==> src/rtl/gate_vec_pkg.sv <==
// Shared types and the m7458 dual AND-OR reference function for the vector sequencer.
package gate_vec_pkg;

   localparam int VEC_W = 10;

   typedef enum logic [2:0] {
      IDLE,
      LOAD,
      DRIVE,
      SAMPLE,
      DONE
   } state_t;

   // Pin order: {a,b,c,d,e,f,g,h,i,j} = v[9:0]; returns {p1y,p2y}
   function automatic logic [1:0] m7458_model(input logic [VEC_W-1:0] v);
      logic p1y;
      logic p2y;
      p1y = (v[9] & v[8] & v[7]) | (v[6] & v[5] & v[4]);
      p2y = (v[3] & v[2]) | (v[1] & v[0]);
      return {p1y, p2y};
   endfunction

endpackage

==> src/rtl/gate_vec_ram.sv <==
// Vector table: sync write, registered read-enable output that doubles as the inp driver.
// Read data lands one cycle after rd_en; the output register is reset and otherwise holds.
module gate_vec_ram
   import gate_vec_pkg::*;
#(
   parameter int NUM_VEC = 16,
   parameter int AW      = 4
) (
   input  logic             clk,
   input  logic             rst,
   input  logic             wr_en,
   input  logic [AW-1:0]    wr_addr,
   input  logic [VEC_W-1:0] wr_data,
   input  logic             rd_en,
   input  logic [AW-1:0]    rd_addr,
   output logic [VEC_W-1:0] rd_data
);

   // Depth rounded up to the address space so every address decodes cleanly
   localparam int DEPTH = 2 ** AW;

   logic [VEC_W-1:0] mem [DEPTH];

   always_ff @(posedge clk) begin
      if (wr_en) begin
         mem[wr_addr] <= wr_data;
      end
   end

   always_ff @(posedge clk or posedge rst) begin
      if (rst) begin
         rd_data <= '0;
      end else if (rd_en) begin
         rd_data <= mem[rd_addr];
      end
   end

endmodule

==> src/rtl/gate_vec_seq.sv <==
// Replays the vector table into the m7458, samples {p1y,p2y} after HOLD_CYC cycles and scores it.
// Each vector takes HOLD_CYC+2 cycles; start and table writes are ignored while busy.
module gate_vec_seq
   import gate_vec_pkg::*;
#(
   parameter  int NUM_VEC  = 16,
   parameter  int HOLD_CYC = 10,
   localparam int AW       = (NUM_VEC > 1) ? $clog2(NUM_VEC) : 1
) (
   input  logic             clk,
   input  logic             rst,
   input  logic             wr_en,
   input  logic [AW-1:0]    wr_addr,
   input  logic [VEC_W-1:0] wr_data,
   input  logic             start,
   input  logic [1:0]       dut_y,
   output logic [VEC_W-1:0] inp,
   output logic             busy,
   output logic             done,
   output logic [7:0]       err_cnt,
   output logic [AW-1:0]    first_err,
   output logic [8:0]       trig_cnt
);

   localparam int            CW       = $clog2(HOLD_CYC);
   localparam logic [AW-1:0] LAST_IDX = AW'(NUM_VEC - 1);
   localparam logic [CW-1:0] LAST_CNT = CW'(HOLD_CYC - 1);

   state_t        state;
   state_t        state_nxt;
   logic [AW-1:0] idx;
   logic [CW-1:0] hold_cnt;
   logic          idle_like;
   logic          run_go;
   logic          wr_go;
   logic [1:0]    exp_y;
   logic          mism;

   assign idle_like = (state == IDLE) || (state == DONE);
   assign run_go    = start && idle_like;
   assign wr_go     = wr_en && idle_like;
   assign busy      = !idle_like;
   assign done      = (state == DONE);
   assign exp_y     = m7458_model(inp);
   assign mism      = (dut_y != exp_y);

   // The RAM read register is the inp driver, so inp updates on the edge that ends LOAD
   gate_vec_ram #(
      .NUM_VEC (NUM_VEC),
      .AW      (AW)
   ) u_ram (
      .clk     (clk),
      .rst     (rst),
      .wr_en   (wr_go),
      .wr_addr (wr_addr),
      .wr_data (wr_data),
      .rd_en   (state == LOAD),
      .rd_addr (idx),
      .rd_data (inp)
   );

   always_ff @(posedge clk or posedge rst) begin
      if (rst) begin
         state <= IDLE;
      end else begin
         state <= state_nxt;
      end
   end

   always_comb begin
      state_nxt = state;
      case (state)
         IDLE, DONE: if (run_go) state_nxt = LOAD;
         LOAD:       state_nxt = DRIVE;
         DRIVE:      if (hold_cnt == LAST_CNT) state_nxt = SAMPLE;
         SAMPLE:     state_nxt = (idx == LAST_IDX) ? DONE : LOAD;
         default:    state_nxt = IDLE;
      endcase
   end

   always_ff @(posedge clk or posedge rst) begin
      if (rst) begin
         idx       <= '0;
         hold_cnt  <= '0;
         err_cnt   <= '0;
         first_err <= '0;
         trig_cnt  <= '0;
      end else begin
         case (state)
            IDLE, DONE: begin
               if (run_go) begin
                  idx       <= '0;
                  err_cnt   <= '0;
                  first_err <= '0;
                  trig_cnt  <= '0;
               end
            end
            LOAD: hold_cnt <= '0;
            DRIVE: begin
               if (hold_cnt != LAST_CNT) hold_cnt <= hold_cnt + 1'b1;
            end
            SAMPLE: begin
               if (mism) begin
                  if (err_cnt == 8'd0) first_err <= idx;
                  if (err_cnt != 8'hFF) err_cnt <= err_cnt + 1'b1;
               end
               if (exp_y != 2'b00) trig_cnt <= trig_cnt + 1'b1;
               if (idx != LAST_IDX) idx <= idx + 1'b1;
            end
            default: ;
         endcase
      end
   end

endmodule

==> config.mk <==
export PLATFORM = ihp-sg13g2
export DESIGN_NAME = gate_vec_seq
export DESIGN_NICKNAME = d
export VERILOG_FILES = /design/src/rtl/gate_vec_pkg.sv /design/src/rtl/gate_vec_ram.sv /design/src/rtl/gate_vec_seq.sv
export SDC_FILE = /design/constraint.sdc
export NUM_CORES = 1
export LEC_CHECK = 0
export ABC_CLOCK_PERIOD_IN_PS = 1500
export BUFFER_PORTS_ARGS = -buffer_cell sg13g2_buf_2
export CAP_MARGIN = 20
export CORE_MARGIN = 22
export CORE_UTILIZATION = 50
export DETAILED_ROUTE_END_ITERATION = 16
export GPL_TIMING_DRIVEN = 0
export PLACE_DENSITY = 0.83
export SLEW_MARGIN = 10
export SYNTH_ARGS = -nofsm -noshare
export SYNTH_HDL_FRONTEND = slang
export SYNTH_SLANG_ARGS = --single-unit
==> constraint.sdc <==
create_clock -name clk -period 1.5 [get_ports clk]
set_clock_uncertainty 0.2 [all_clocks]
set_input_delay 0.075 -clock clk [delete_from_list [all_inputs] [get_ports clk]]
set_output_delay 0.075 -clock clk [all_outputs]
set_load 0.02 [all_outputs]
* Word-level counts from Yosys, hierarchy flattened
Memories as Yosys holds them, arrays and structs flattened. A register that Yosys moved wholly into a read port is not among the register bits. Index checks and enable logic that the tools add are counted.
Word-level totals: bits in registers 32, RAM bits 160, input port bits 20, output and inout port bits 33, word-level logic and storage cells 74, memories kept 1
Operators by class: add/subtract/negate cells 4, eq/ne operators 18, muxes and demuxes 21, bitwise logic cells 8, reduce and logical (&&, ||, !) cells 16
Memory list:
- u_ram.mem | depth 16, bits a word 10, read ports 1, clocked after Yosys merged registers in 1, write ports 1, RTL line gate_vec_ram.sv:22 | logic [VEC_W-1:0] mem [DEPTH];
Operators by type and width (number):
- 8-bit 2-to-1 mux | 3
- 4-bit case mux with 2 select lines | 3
- 4-bit 2-to-1 mux | 5
- 9-bit 2-to-1 mux | 2
- 9-bit case mux with 2 select lines | 1
- 2-bit != test, second input constant | 8
- 8-bit case mux with 2 select lines | 1
- 3-bit case mux with 4 select lines | 1
- 9-bit by 1-bit adder with 9-bit output, second input constant | 1
- 3-bit 2-to-1 mux | 3
- 4-bit by 1-bit adder with 4-bit output, second input constant | 2
- 8-bit by 1-bit adder with 8-bit output, second input constant | 1
- 4-bit == test, second input constant | 2
- 8-bit zero test | 1
- 4-bit != test, second input constant | 2
- 8-bit != test, second input constant | 1
- 4-bit AND reduction | 2
- 1-bit AND | 6
- 3-bit by 2-bit == test with 1-bit output, second input constant | 2
- 3-bit AND reduction | 2
- 2-bit nonzero test | 3
- 2-bit AND reduction | 2
- 3-bit by 1-bit == test with 1-bit output, second input constant | 1
- 3-bit == test, second input constant | 1
- 8 further kinds | 11

* Logic depth before layout (Yosys ltp)
Gate-level depths: netlist (run 1).
depth in word-level cells 6, gate-level depth with buffers 7

* By module
From an unflattened synthesis (run 1), not the netlist that was laid out.
Second synthesis, totals: cell total of the unflattened synthesis 713, area total of the unflattened synthesis 18013.2 um2
Modules (own cells, without submodules):
- gate_vec_ram | instances 1, cells an instance 509, area each 14696.6 um2
- gate_vec_seq | instances 1, cells an instance 204, area each 3316.6 um2

* Worst setup path after synthesis (run 1)
OpenSTA, ideal clock, no wires.
kind flip-flop to flip-flop, from register state[0], to memory u_ram.mem[4][0], data arrival time 1037 ps, required time 1178 ps, path slack 141 ps, stages on the path, launching flop included 8, buffers on the path 2, clock period less this slack 1359 ps, cells stage by stage dfrbpq_1 -> nor2_2 -> nand2_1 -> or3_1 -> buf_2 -> nor3_2 -> buf_8 -> mux2_1
On the way: cells in the longest elaborated chain, start to end 5, elaborated cells on any way between the ends 6, those cells by class 1 x eq/ne; 2 x mux; 3 x reduce/logical
Ends and longest elaborated chain:
- start, declared | RTL line gate_vec_seq.sv:29 | state_t state;
- start signal, assigned | RTL line gate_vec_seq.sv:66 | state <= state_nxt;
- 3-bit == test / 3-bit zero test (equally long branches) | RTL line gate_vec_seq.sv:39 | assign idle_like = (state == IDLE) || (state == DONE);
- 1-bit logical OR (*) | RTL line gate_vec_seq.sv:39
- 1-bit logical AND (*) | RTL line gate_vec_seq.sv:41 | assign wr_go = wr_en && idle_like;
- 1-bit 2-to-1 mux (*) | RTL line gate_vec_ram.sv:25 | if (wr_en) begin
- 1-bit 2-to-1 mux (not written as such) (*) | RTL line gate_vec_ram.sv:26 | mem[wr_addr] <= wr_data;
- end, declared | RTL line gate_vec_ram.sv:22
Every way passes the cells marked *; elsewhere a longest branch is shown, timed or not.

* Worst setup path in the final report (run 1)
from register state[0], to memory u_ram.mem[10][3]
The elaborated chain is that of the path after synthesis.

==> results_dict.tcl, run 1 <==
set metrics [dict create \
    power_switching_mw 4.970 \
    cts.htree.levels 2 \
    synth_comb_area_leader "multiplexers" \
    taps 0 \
    rsz0062_at_grt "yes" \
    dieArea_um2 54240 \
    antenna_left 0 \
    area_growth_pct 25.91 \
    crit_path_start_kind "flip-flop" \
    cts_made_buffers 31 \
    placedCellCount 1050 \
    syn_inst 790 \
    p_comb_share_pct 27.0 \
    ios 53 \
    wl_mm 35.41 \
    synth_seq_area_share_pct 55.47 \
    internal-power_mw 16.76 \
    seqPwrFrac_pct 51.6 \
    drv_fanout 0 \
    root_buffer "buf_8" \
    fmax_mhz 677.7 \
    synth_mux_area_share_pct 25.34 \
    drcViolationCount 0 \
    synth-main-ff-cell "dfrbpq_1" \
    cp-end-kind "flip-flop" \
    p_per_area_nw_per_um2 967.4 \
    hpwl_mm 25.96 \
    nets 1134 \
    relSlewSlack_pct 89.41 \
    p_sw_share_pct 22.87 \
    power.leakage_nw 975.5 \
    rows 49 \
    instances_no_fill 1115 \
    vias 6917 \
    vdd_drop_max_v 0.01503 \
    overflow 0 \
    grt_use_total_pct 8.511 \
    start_util_pct 51.06 \
    drv_cap 0 \
    cp_max_fo 8 \
    crit_type "reg -> reg" \
    netlist_area_um2 17840 \
    die_w_um 232.9 \
    clkLatencyLatePin_ns 0.31 \
    post_drt_wl_per_cell_um 31.76 \
    hold_viol 0 \
    finalSetupViolations 0 \
    diodes 0 \
    gp_congestion 0.5276 \
    clock_path_buffers 3 \
    clkTransAtPathRegs_ns 0.03 \
    grt_start_max_net_pins 9 \
    drive_above_1_share_pct 18.83 \
    yosys.area_share.simple_pct 10.12 \
    tritoncts "done" \
    status "finished clean" \
    pwr-share-clk_pct 21.3 \
    synth.avg_cell_area_um2 22.58 \
    utilization_pct 64.29 \
    viasPerCell 6.204 \
    grt_pass1_wl_mm 53.52 \
    drtIter0Drc 360 \
    cts_sinks 202 \
    synth_compound_area_share_pct 3.864 \
    antenna_found_initial 0 \
    hold_class "in -> reg" \
    ys_warn_count 1 \
    period_needed_ns 1.476 \
    io_buffers 40 \
    period_share_pct 98.37 \
    synth-xor-area-share_pct 0.2441 \
    cp.arrival_ns 1.45 \
    maxSlewViolCount 0 \
    yosys.cell_types.count 36 \
    dieHeight_um 232.9 \
    timing.hold.ws_ns 0.04990 \
    yosys_register_bits 202 \
    required_ns 1.48 \
    grt_pass1_vias 7357 \
    tns_ns 0 \
    drtPass1Iterations 6 \
    core_region_area_um2 34940 \
    max_slew.worst_pin.slew_ns 0.2656 \
]
==> state kept, by name (all words and copies together) (netlist names) <==
register,cells
err_cnt,8
first_err,4
hold_cnt,4
idx,4
state,3
trig_cnt,9
u_ram.mem,160
u_ram.rd_data,10
==> path summary, 6_finish.rpt <==
path                                    end             start  cells after the start  slack, ns
min                         u_ram.mem[1][9]             wr_en                      6       0.05
min reg2reg                u_ram.rd_data[1]  u_ram.rd_data[1]                      2       0.10
max reg2reg                u_ram.mem[10][3]          state[0]                      8       0.02
min in group asynchronous       trig_cnt[7]               rst                      4       0.32
max in group asynchronous       hold_cnt[2]               rst                      6       0.24
max                        u_ram.mem[10][3]          state[0]                      8       0.02
==> worst max-delay path, cell delays in order (launching register included) <==
cell      delay (ns)
dfrbpq_2        0.19
nor2_2          0.09
buf_8           0.11
nand4_1         0.11
buf_2           0.13
nor2_1          0.11
buf_4           0.15
buf_8           0.10
mux2_1          0.17
==> layout make-up <==
class / count / area [um2]
fillers: 1528 / 12480
flip-flops and latches: 202 / 9908
multi-input cells: 498 / 7267
repair buffers: 137 / 1747
clock buffers: 34 / 1433
tie cells: 160 / 1161
plain buffers: 67 / 847.3
inverters: 17 / 99.79
==> cells in the mapped netlist, types with 4 or more instances <==
library cell | number | area share (%)
nor2_1 | 52 | 2.1
nand2_1 | 48 | 2.0
buf_4 | 12 | 0.98
buf_1 | 38 | 1.5
and2_1 | 7 | 0.36
or3_2 | 6 | 0.49
mux2_1 | 203 | 21
a21oi_1 | 30 | 1.5
or3_1 | 5 | 0.36
inv_1 | 16 | 0.49
a22oi_1 | 4 | 0.24
nor3_1 | 4 | 0.20
nand4_1 | 7 | 0.43
o21ai_1 | 30 | 1.5
mux4_1 | 22 | 4.7
nand2b_1 | 14 | 0.71
nor4_1 | 14 | 0.85
buf_2 | 13 | 0.66
a221oi_1 | 6 | 0.49
dfrbpq_1 | 202 | 55
nand3_1 | 17 | 0.86
buf_8 | 9 | 1.2
nor2_2 | 5 | 0.31
==> logic make-up (layout without fill, tap and decap cells) <==
family | after synthesis | count (layout)
muxes | 225 | 225
DFF | 202 | 202
and+or+nand+nor | 199 | 199
buffers and inverters | 89 | 255
AOI/OAI and AO/OA | 71 | 71
xor gates and xnor gates | 3 | 3
other | 1 | 160
==> layer usage <==
metal	GRT usage, %	wire length [um]
Metal4	0.5096	1652
Metal3	13.10	15110
Metal2	21.40	18640
Metal5	0	0
==> power groups by stage <==
stage                     registers (mW)  logic, mW  clock network [mW]
after floorplan                     11.0       3.69                   0
after global placement              11.2       4.73                   0
after CTS                           11.2       5.52                4.64
after global routing                11.4       6.31                4.84
after detailed placement            11.2       5.01                   0
final                               11.2       5.87                4.64
==> placed cells by master, fill, tap and decap left out, drive strengths merged, types with 3 or more instances in the layout <==
cell type    instances
nand3b               3
dfrbpq             202
nand2               48
buf                222
dlygate4sd3         16
nor2                57
or2                  3
inv                 17
o21ai               30
and2                 7
nand2b              14
or3                 11
nand3               17
mux2               203
a22oi                4
a21oi               31
nor4                15
nor3                 7
or4                  3
a221oi               6
and3                 3
mux4                22
nand4                7
tiehi              160
==> metrics by stage <==
stage | worst slack, ns | area [um2] | power [mW]
after floorplan | 0.1405 | 19000 | 14.72
after global placement | -0.1753 | 19360 | 15.89
after detailed placement | -0.4973 | 19800 | 16.25
after CTS | 0.00006917 | 22000 | 21.37
after global routing | -0.04400 | 22460 | 22.52
final | 0.02450 | 22460 | 21.73
==> timing repair <==
item                                   CTS  global route
setup buffers                            9            11
resized for setup                       93            63
endpoints found under the hold margin   93             0
hold buffers                            16             0
setup endpoints to repair              191           162
pin swaps                               11            15
Note: power is estimated with default switching activity, not from simulation.
==> run 2: changes to the inputs <==
- CORE_MARGIN: 22 -> unset
==> results_dict.tcl, run 2 (synthesized netlist as in run 1, its figures left out) <==
set metrics [dict create \
    post_drt_wl_per_cell_um 31.89 \
    cts_made_buffers 31 \
    place_ws_ns -0.4896 \
    crit_start "u_ram.rd_data[0]" \
    fin_area_um2 22410 \
    status "finished clean" \
    rows 49 \
    diodes 0 \
    drtPass1Iterations 4 \
    required_ns 1.48 \
    viasPerCell 6.204 \
    crit_slowest_cell "a221oi_1" \
    dpl_cell_area_um2 19800 \
    overflow 0 \
    hold_viol 0 \
    nets 1133 \
    cp_max_fo 8 \
    maxSlewViolCount 0 \
    dieHeight_um 223.9 \
    fmax_mhz 680.0 \
    drcViolationCount 0 \
    grt_pass1_vias 7193 \
    power.leakage_nw 971.6 \
    period_needed_ns 1.471 \
    vias 6911 \
    worst_path_most_repeated_cell "nand3_1" \
    nFillCells 1527 \
    reg_top3 "u_ram.mem: 160 flops, u_ram.rd_data: 10 flops, trig_cnt: 9 flops" \
    max_slew.worst_pin.slew_ns 0.3075 \
    drtIter0Drc 388 \
    finalSetupViolations 0 \
    most-common-layout-cells "mux2_1, dfrbpq_1, tiehi" \
    core_region_area_um2 34850 \
    root_buffer "buf_8" \
    start_util_pct 51.19 \
    clkLatencyLatePin_ns 0.30 \
    path_cells "a22oi_1, xnor2_1, a221oi_1, buf_2, buf_8, buf_1, nand3_1, nand3_1" \
    wl_mm 35.53 \
    area_growth_pct 25.63 \
    holdPathStages 5 \
    worst_path_largest_cell_delay_ns 0.24 \
    vdd_drop_max_v 0.01589 \
    ios 53 \
    cts.htree.levels 2 \
    grt_start_max_net_pins 9 \
    hpwl_mm 25.92 \
    hold_class "in -> reg" \
    top_register "u_ram.mem" \
    drv_cap 0 \
    cp-end-kind "flip-flop" \
    largest_register_ffs 160 \
    crit_type "reg -> reg" \
    gp_congestion 0.5086 \
    tritoncts "done" \
    die_w_um 223.9 \
    min-delay-start "wr_addr[3]" \
    grt_use_total_pct 9.023 \
    io_buffers 40 \
    rsz0062_at_grt "yes" \
    antenna_left 0 \
    p_per_area_nw_per_um2 969.7 \
    utilization_pct 64.31 \
    clock_path_buffers 3 \
    postLayoutSetupSlackWorst_ns 0.02938 \
    drive_above_1_share_pct 18.13 \
    antenna_found_initial 0 \
    period_share_pct 98.04 \
    relSlewSlack_pct 87.74 \
    r2r_cells 8 \
    cp.arrival_ns 1.45 \
    crit_path_start_kind "flip-flop" \
    cts_sinks 202 \
    rr_startpoint "u_ram.rd_data[0]" \
    clkTransAtPathRegs_ns 0.03 \
    dieArea_um2 50130 \
    taps 0 \
    drv_fanout 0 \
    final_common_cell "mux2_1" \
    grt_pass1_wl_mm 52.73 \
]
==> run 2: cell count changes in the layout (fill, tap and decap cells not counted), moves of 2 or more <==
cell / change
buf_2: -4
nand2_1: +2
nand2_2: -2
buf_1: +3
buf_4: +2
==> run 2: final cells by class <==
class	count	area, um2	share of cell area, %
Sequential cell	202	9907	44.20
Multi-Input combinational cell	498	7243	32.32
Timing Repair Buffer	136	1735	7.739
Clock buffer	34	1433	6.395
Tie cell	160	1161	5.181
Buffer	67	834.6	3.724
Inverter	17	99.79	0.4452
==> run 2: critical path: cells and delay by family (launching register included) <==
family / cells / cell delay (ns)
DFF: 1 / 0.19
and+or+nand+nor: 2 / 0.13
buffers and inverters: 3 / 0.30
AOI/OAI and AO/OA: 2 / 0.39
xor gates and xnor gates: 1 / 0.14
==> run 2: power by group <==
part	internal, mW	switching [mW]
logic	3.36	2.53
clock network	3.04	1.59
registers	10.4	0.813
==> run 2: stage by stage <==
stage | setup TNS, ns | power [mW] | hold WS (ns) | instances
final | 0 | 21.73 | 0.04216 | 1114
after global routing | -0.4118 | 22.50 | 0.02466 | 1114
after CTS | -0.001132 | 21.34 | 0.01073 | 1107
after floorplan | 0 | 14.72 | -0.04117 | 949
after global placement | -6.620 | 15.88 | 0.08693 | 989
after detailed placement | -61.25 | 16.24 | 0.09092 | 1050
==> run 2: repair_timing <==
action                     4_1_cts  5_1_grt
setup buffers                    9       11
cloned                           0        0
hold endpoints to repair        90        0
pin swaps                       10       16
hold buffers                    15        0
setup endpoints to repair      197      151
gates resized for setup         93       52
==> run 2: per-layer routing <==
layer | GRT usage [%] | vias up | wire, um
Metal1 | - | 3481 | -
Metal2 | 22.71 | 3232 | 19020
Metal3 | 14.12 | 198 | 15110
Metal4 | 0.1996 | 0 | 1397
Metal5 | 0 | - | 0
==> run 2: final timing paths <==
check / to / slack, ns
worst min-delay path: u_ram.mem[3][3] / 0.04
max in group asynchronous: u_ram.rd_data[1] / 0.32
worst max register to register: err_cnt[0] / 0.03
worst max-delay path: err_cnt[0] / 0.03
min in group asynchronous: trig_cnt[7] / 0.31
worst min register to register: u_ram.rd_data[0] / 0.09
==> run 3: changes to the inputs <==
- CELL_PAD_IN_SITES_DETAIL_PLACEMENT: unset -> 1
- CELL_PAD_IN_SITES_GLOBAL_PLACEMENT: unset -> 1
- CORE_UTILIZATION: 50 -> 46
- GPL_TIMING_DRIVEN: 0 -> 1
- PLACE_DENSITY: 0.83 -> 0.88
==> results_dict.tcl, run 3 (synthesized netlist as in run 1, its figures left out) <==
set metrics [dict create \
    status "finished with violations" \
    failed_checks "setup timing" \
    finalSetupViolations 4 \
    cts_sinks 202 \
    cp.arrival_ns 1.49 \
    die_w_um 231.9 \
    cts_made_buffers 31 \
    cts.htree.levels 2 \
    period_share_pct 100.5 \
    maxSlewViolCount 0 \
    core_region_area_um2 37850 \
    ios 53 \
    drive_above_1_share_pct 15.90 \
    metal2_length_mm 20.30 \
    hold_class "in -> reg" \
    nFillCells 2229 \
    tritoncts "done" \
    antenna_left 0 \
    wl_metal4_um 838 \
    power.leakage_nw 1059 \
    clock_path_buffers 3 \
    fin_area_um2 21770 \
    diodes 0 \
    nets 1126 \
    postLayoutSetupSlackWorst_ns -0.007120 \
    wl_mm 36.03 \
    p_comb_share_pct 24.8 \
    io_buffers 52 \
    post_drt_wl_per_cell_um 32.54 \
    vias 6820 \
    metal3_length_mm 14.89 \
    required_ns 1.48 \
    p_sw_share_pct 22.55 \
    reg_top3 "u_ram.mem: 160 flops, u_ram.rd_data: 10 flops, trig_cnt: 9 flops" \
    antenna_found_initial 0 \
    cp-end-kind "flip-flop" \
    clkTransAtPathRegs_ns 0.03 \
    max_slew.worst_pin.slew_ns 0.2878 \
    p_per_area_nw_per_um2 973.5 \
    drtPass1Iterations 4 \
    grt_use_total_pct 8.691 \
    power_mw 21.19 \
    placedCellCount 1045 \
    start_util_pct 47.14 \
    rows 51 \
    top_register "u_ram.mem" \
    vdd_drop_max_v 0.01209 \
    dpl_cell_area_um2 19750 \
    crit_type "reg -> reg" \
    seqPwrFrac_pct 53.3 \
    worst_path_largest_cell_delay_ns 0.20 \
    cp_max_fo 4 \
    drtIter0Drc 344 \
    root_buffer "buf_8" \
    clkLatencyLatePin_ns 0.30 \
    drv_fanout 0 \
    hpwl_mm 26.18 \
    power_switching_mw 4.777 \
    dieHeight_um 231.9 \
    largest_register_ffs 160 \
    rsz0062_at_grt "yes" \
    drv_cap 0 \
    taps 0 \
    crit_slowest_cell "dfrbpq_2" \
    internal-power_mw 16.41 \
    most-common-layout-cells "mux2_1, dfrbpq_1, tiehi" \
    utilization_pct 57.51 \
    grt_pass1_wl_mm 54.53 \
    crit_path_start_kind "flip-flop" \
    path_cells "nor2_2, buf_8, nand4_1, buf_2, nor3_2, buf_2, buf_8, mux2_1" \
    period_needed_ns 1.507 \
    dieArea_um2 53800 \
    area_growth_pct 22.00 \
    viasPerCell 6.161 \
    pwr-share-clk_pct 21.9 \
    instances_no_fill 1107 \
    final_common_cell "mux2_1" \
    fmax_mhz 663.5 \
    grt_pass1_vias 7280 \
    drcViolationCount 0 \
    relSlewSlack_pct 88.52 \
    grt_start_max_net_pins 9 \
    overflow 0 \
    hold_viol 0 \
    gp_congestion 0.4916 \
]
## run 3: per-layer routing
layer	up-vias	part of all wire [%]	global-route usage, %
Metal1	3473	-	-
Metal2	3248	56	22.88
Metal3	99	41	12.77
Metal4	0	2.3	0.2345
Metal5	-	0	0
## run 3: layout make-up
type                            instances  area (um2)  area share (%)
Timing Repair Buffer                  196        2045           9.395
Inverter                               17       97.98          0.4502
Sequential cell                       202        9908           45.52
Multi-Input combinational cell        498        7120           32.71
Clock buffer                           34        1433           6.586
Tie cell                              160        1161           5.335
## run 3: power groups by stage
stage          logic, mW  registers [mW]  clock network (mW)
2_1_floorplan       3.69            11.0                   0
3_3_place_gp        4.85            11.2                   0
3_5_place_dp        4.98            11.3                   0
4_1_cts             5.15            11.3                4.66
5_1_grt             5.64            11.5                4.86
6_report            5.26            11.3                4.64
## run 3: path summary, 6_finish.rpt
kind / slack (ns) / endpoint / start / depth (start not counted)
setup / recovery: -0.007 / u_ram.mem[12][7] / state[1] / 8
hold / removal: 0.06 / u_ram.mem[14][9] / wr_en / 5
setup reg to reg: -0.007 / u_ram.mem[12][7] / state[1] / 8
hold reg to reg: 0.09 / u_ram.rd_data[2] / u_ram.rd_data[2] / 2
max in group asynchronous: 0.40 / u_ram.rd_data[7] / rst / 5
min in group asynchronous: 0.32 / first_err[2] / rst / 3
## run 3: repair_timing
item                       CTS  global route
hold endpoints to repair   110             0
resized for setup            4            41
setup buffers                2            10
hold buffers                16             0
setup endpoints to repair   31           123
pin swaps                    1            11
## run 3: critical path: cells and delay by family (launching register included)
family,cells,cell delay [ns]
flip-flops,1,0.20
multiplexers,1,0.16
AND/OR/NAND/NOR,3,0.38
buffers and inverters,4,0.46
## run 3: per-stage QoR
step	worst slack [ns]	hold WS, ns	setup TNS (ns)
after global routing	-0.06496	0.03675	-1.344
after detailed placement	-0.07245	0.07986	-1.265
after global placement	0.02026	0.07972	0
after CTS	0.006036	0.02208	0
final	-0.007120	0.05627	-0.01754
after floorplan	0.1405	-0.04117	0
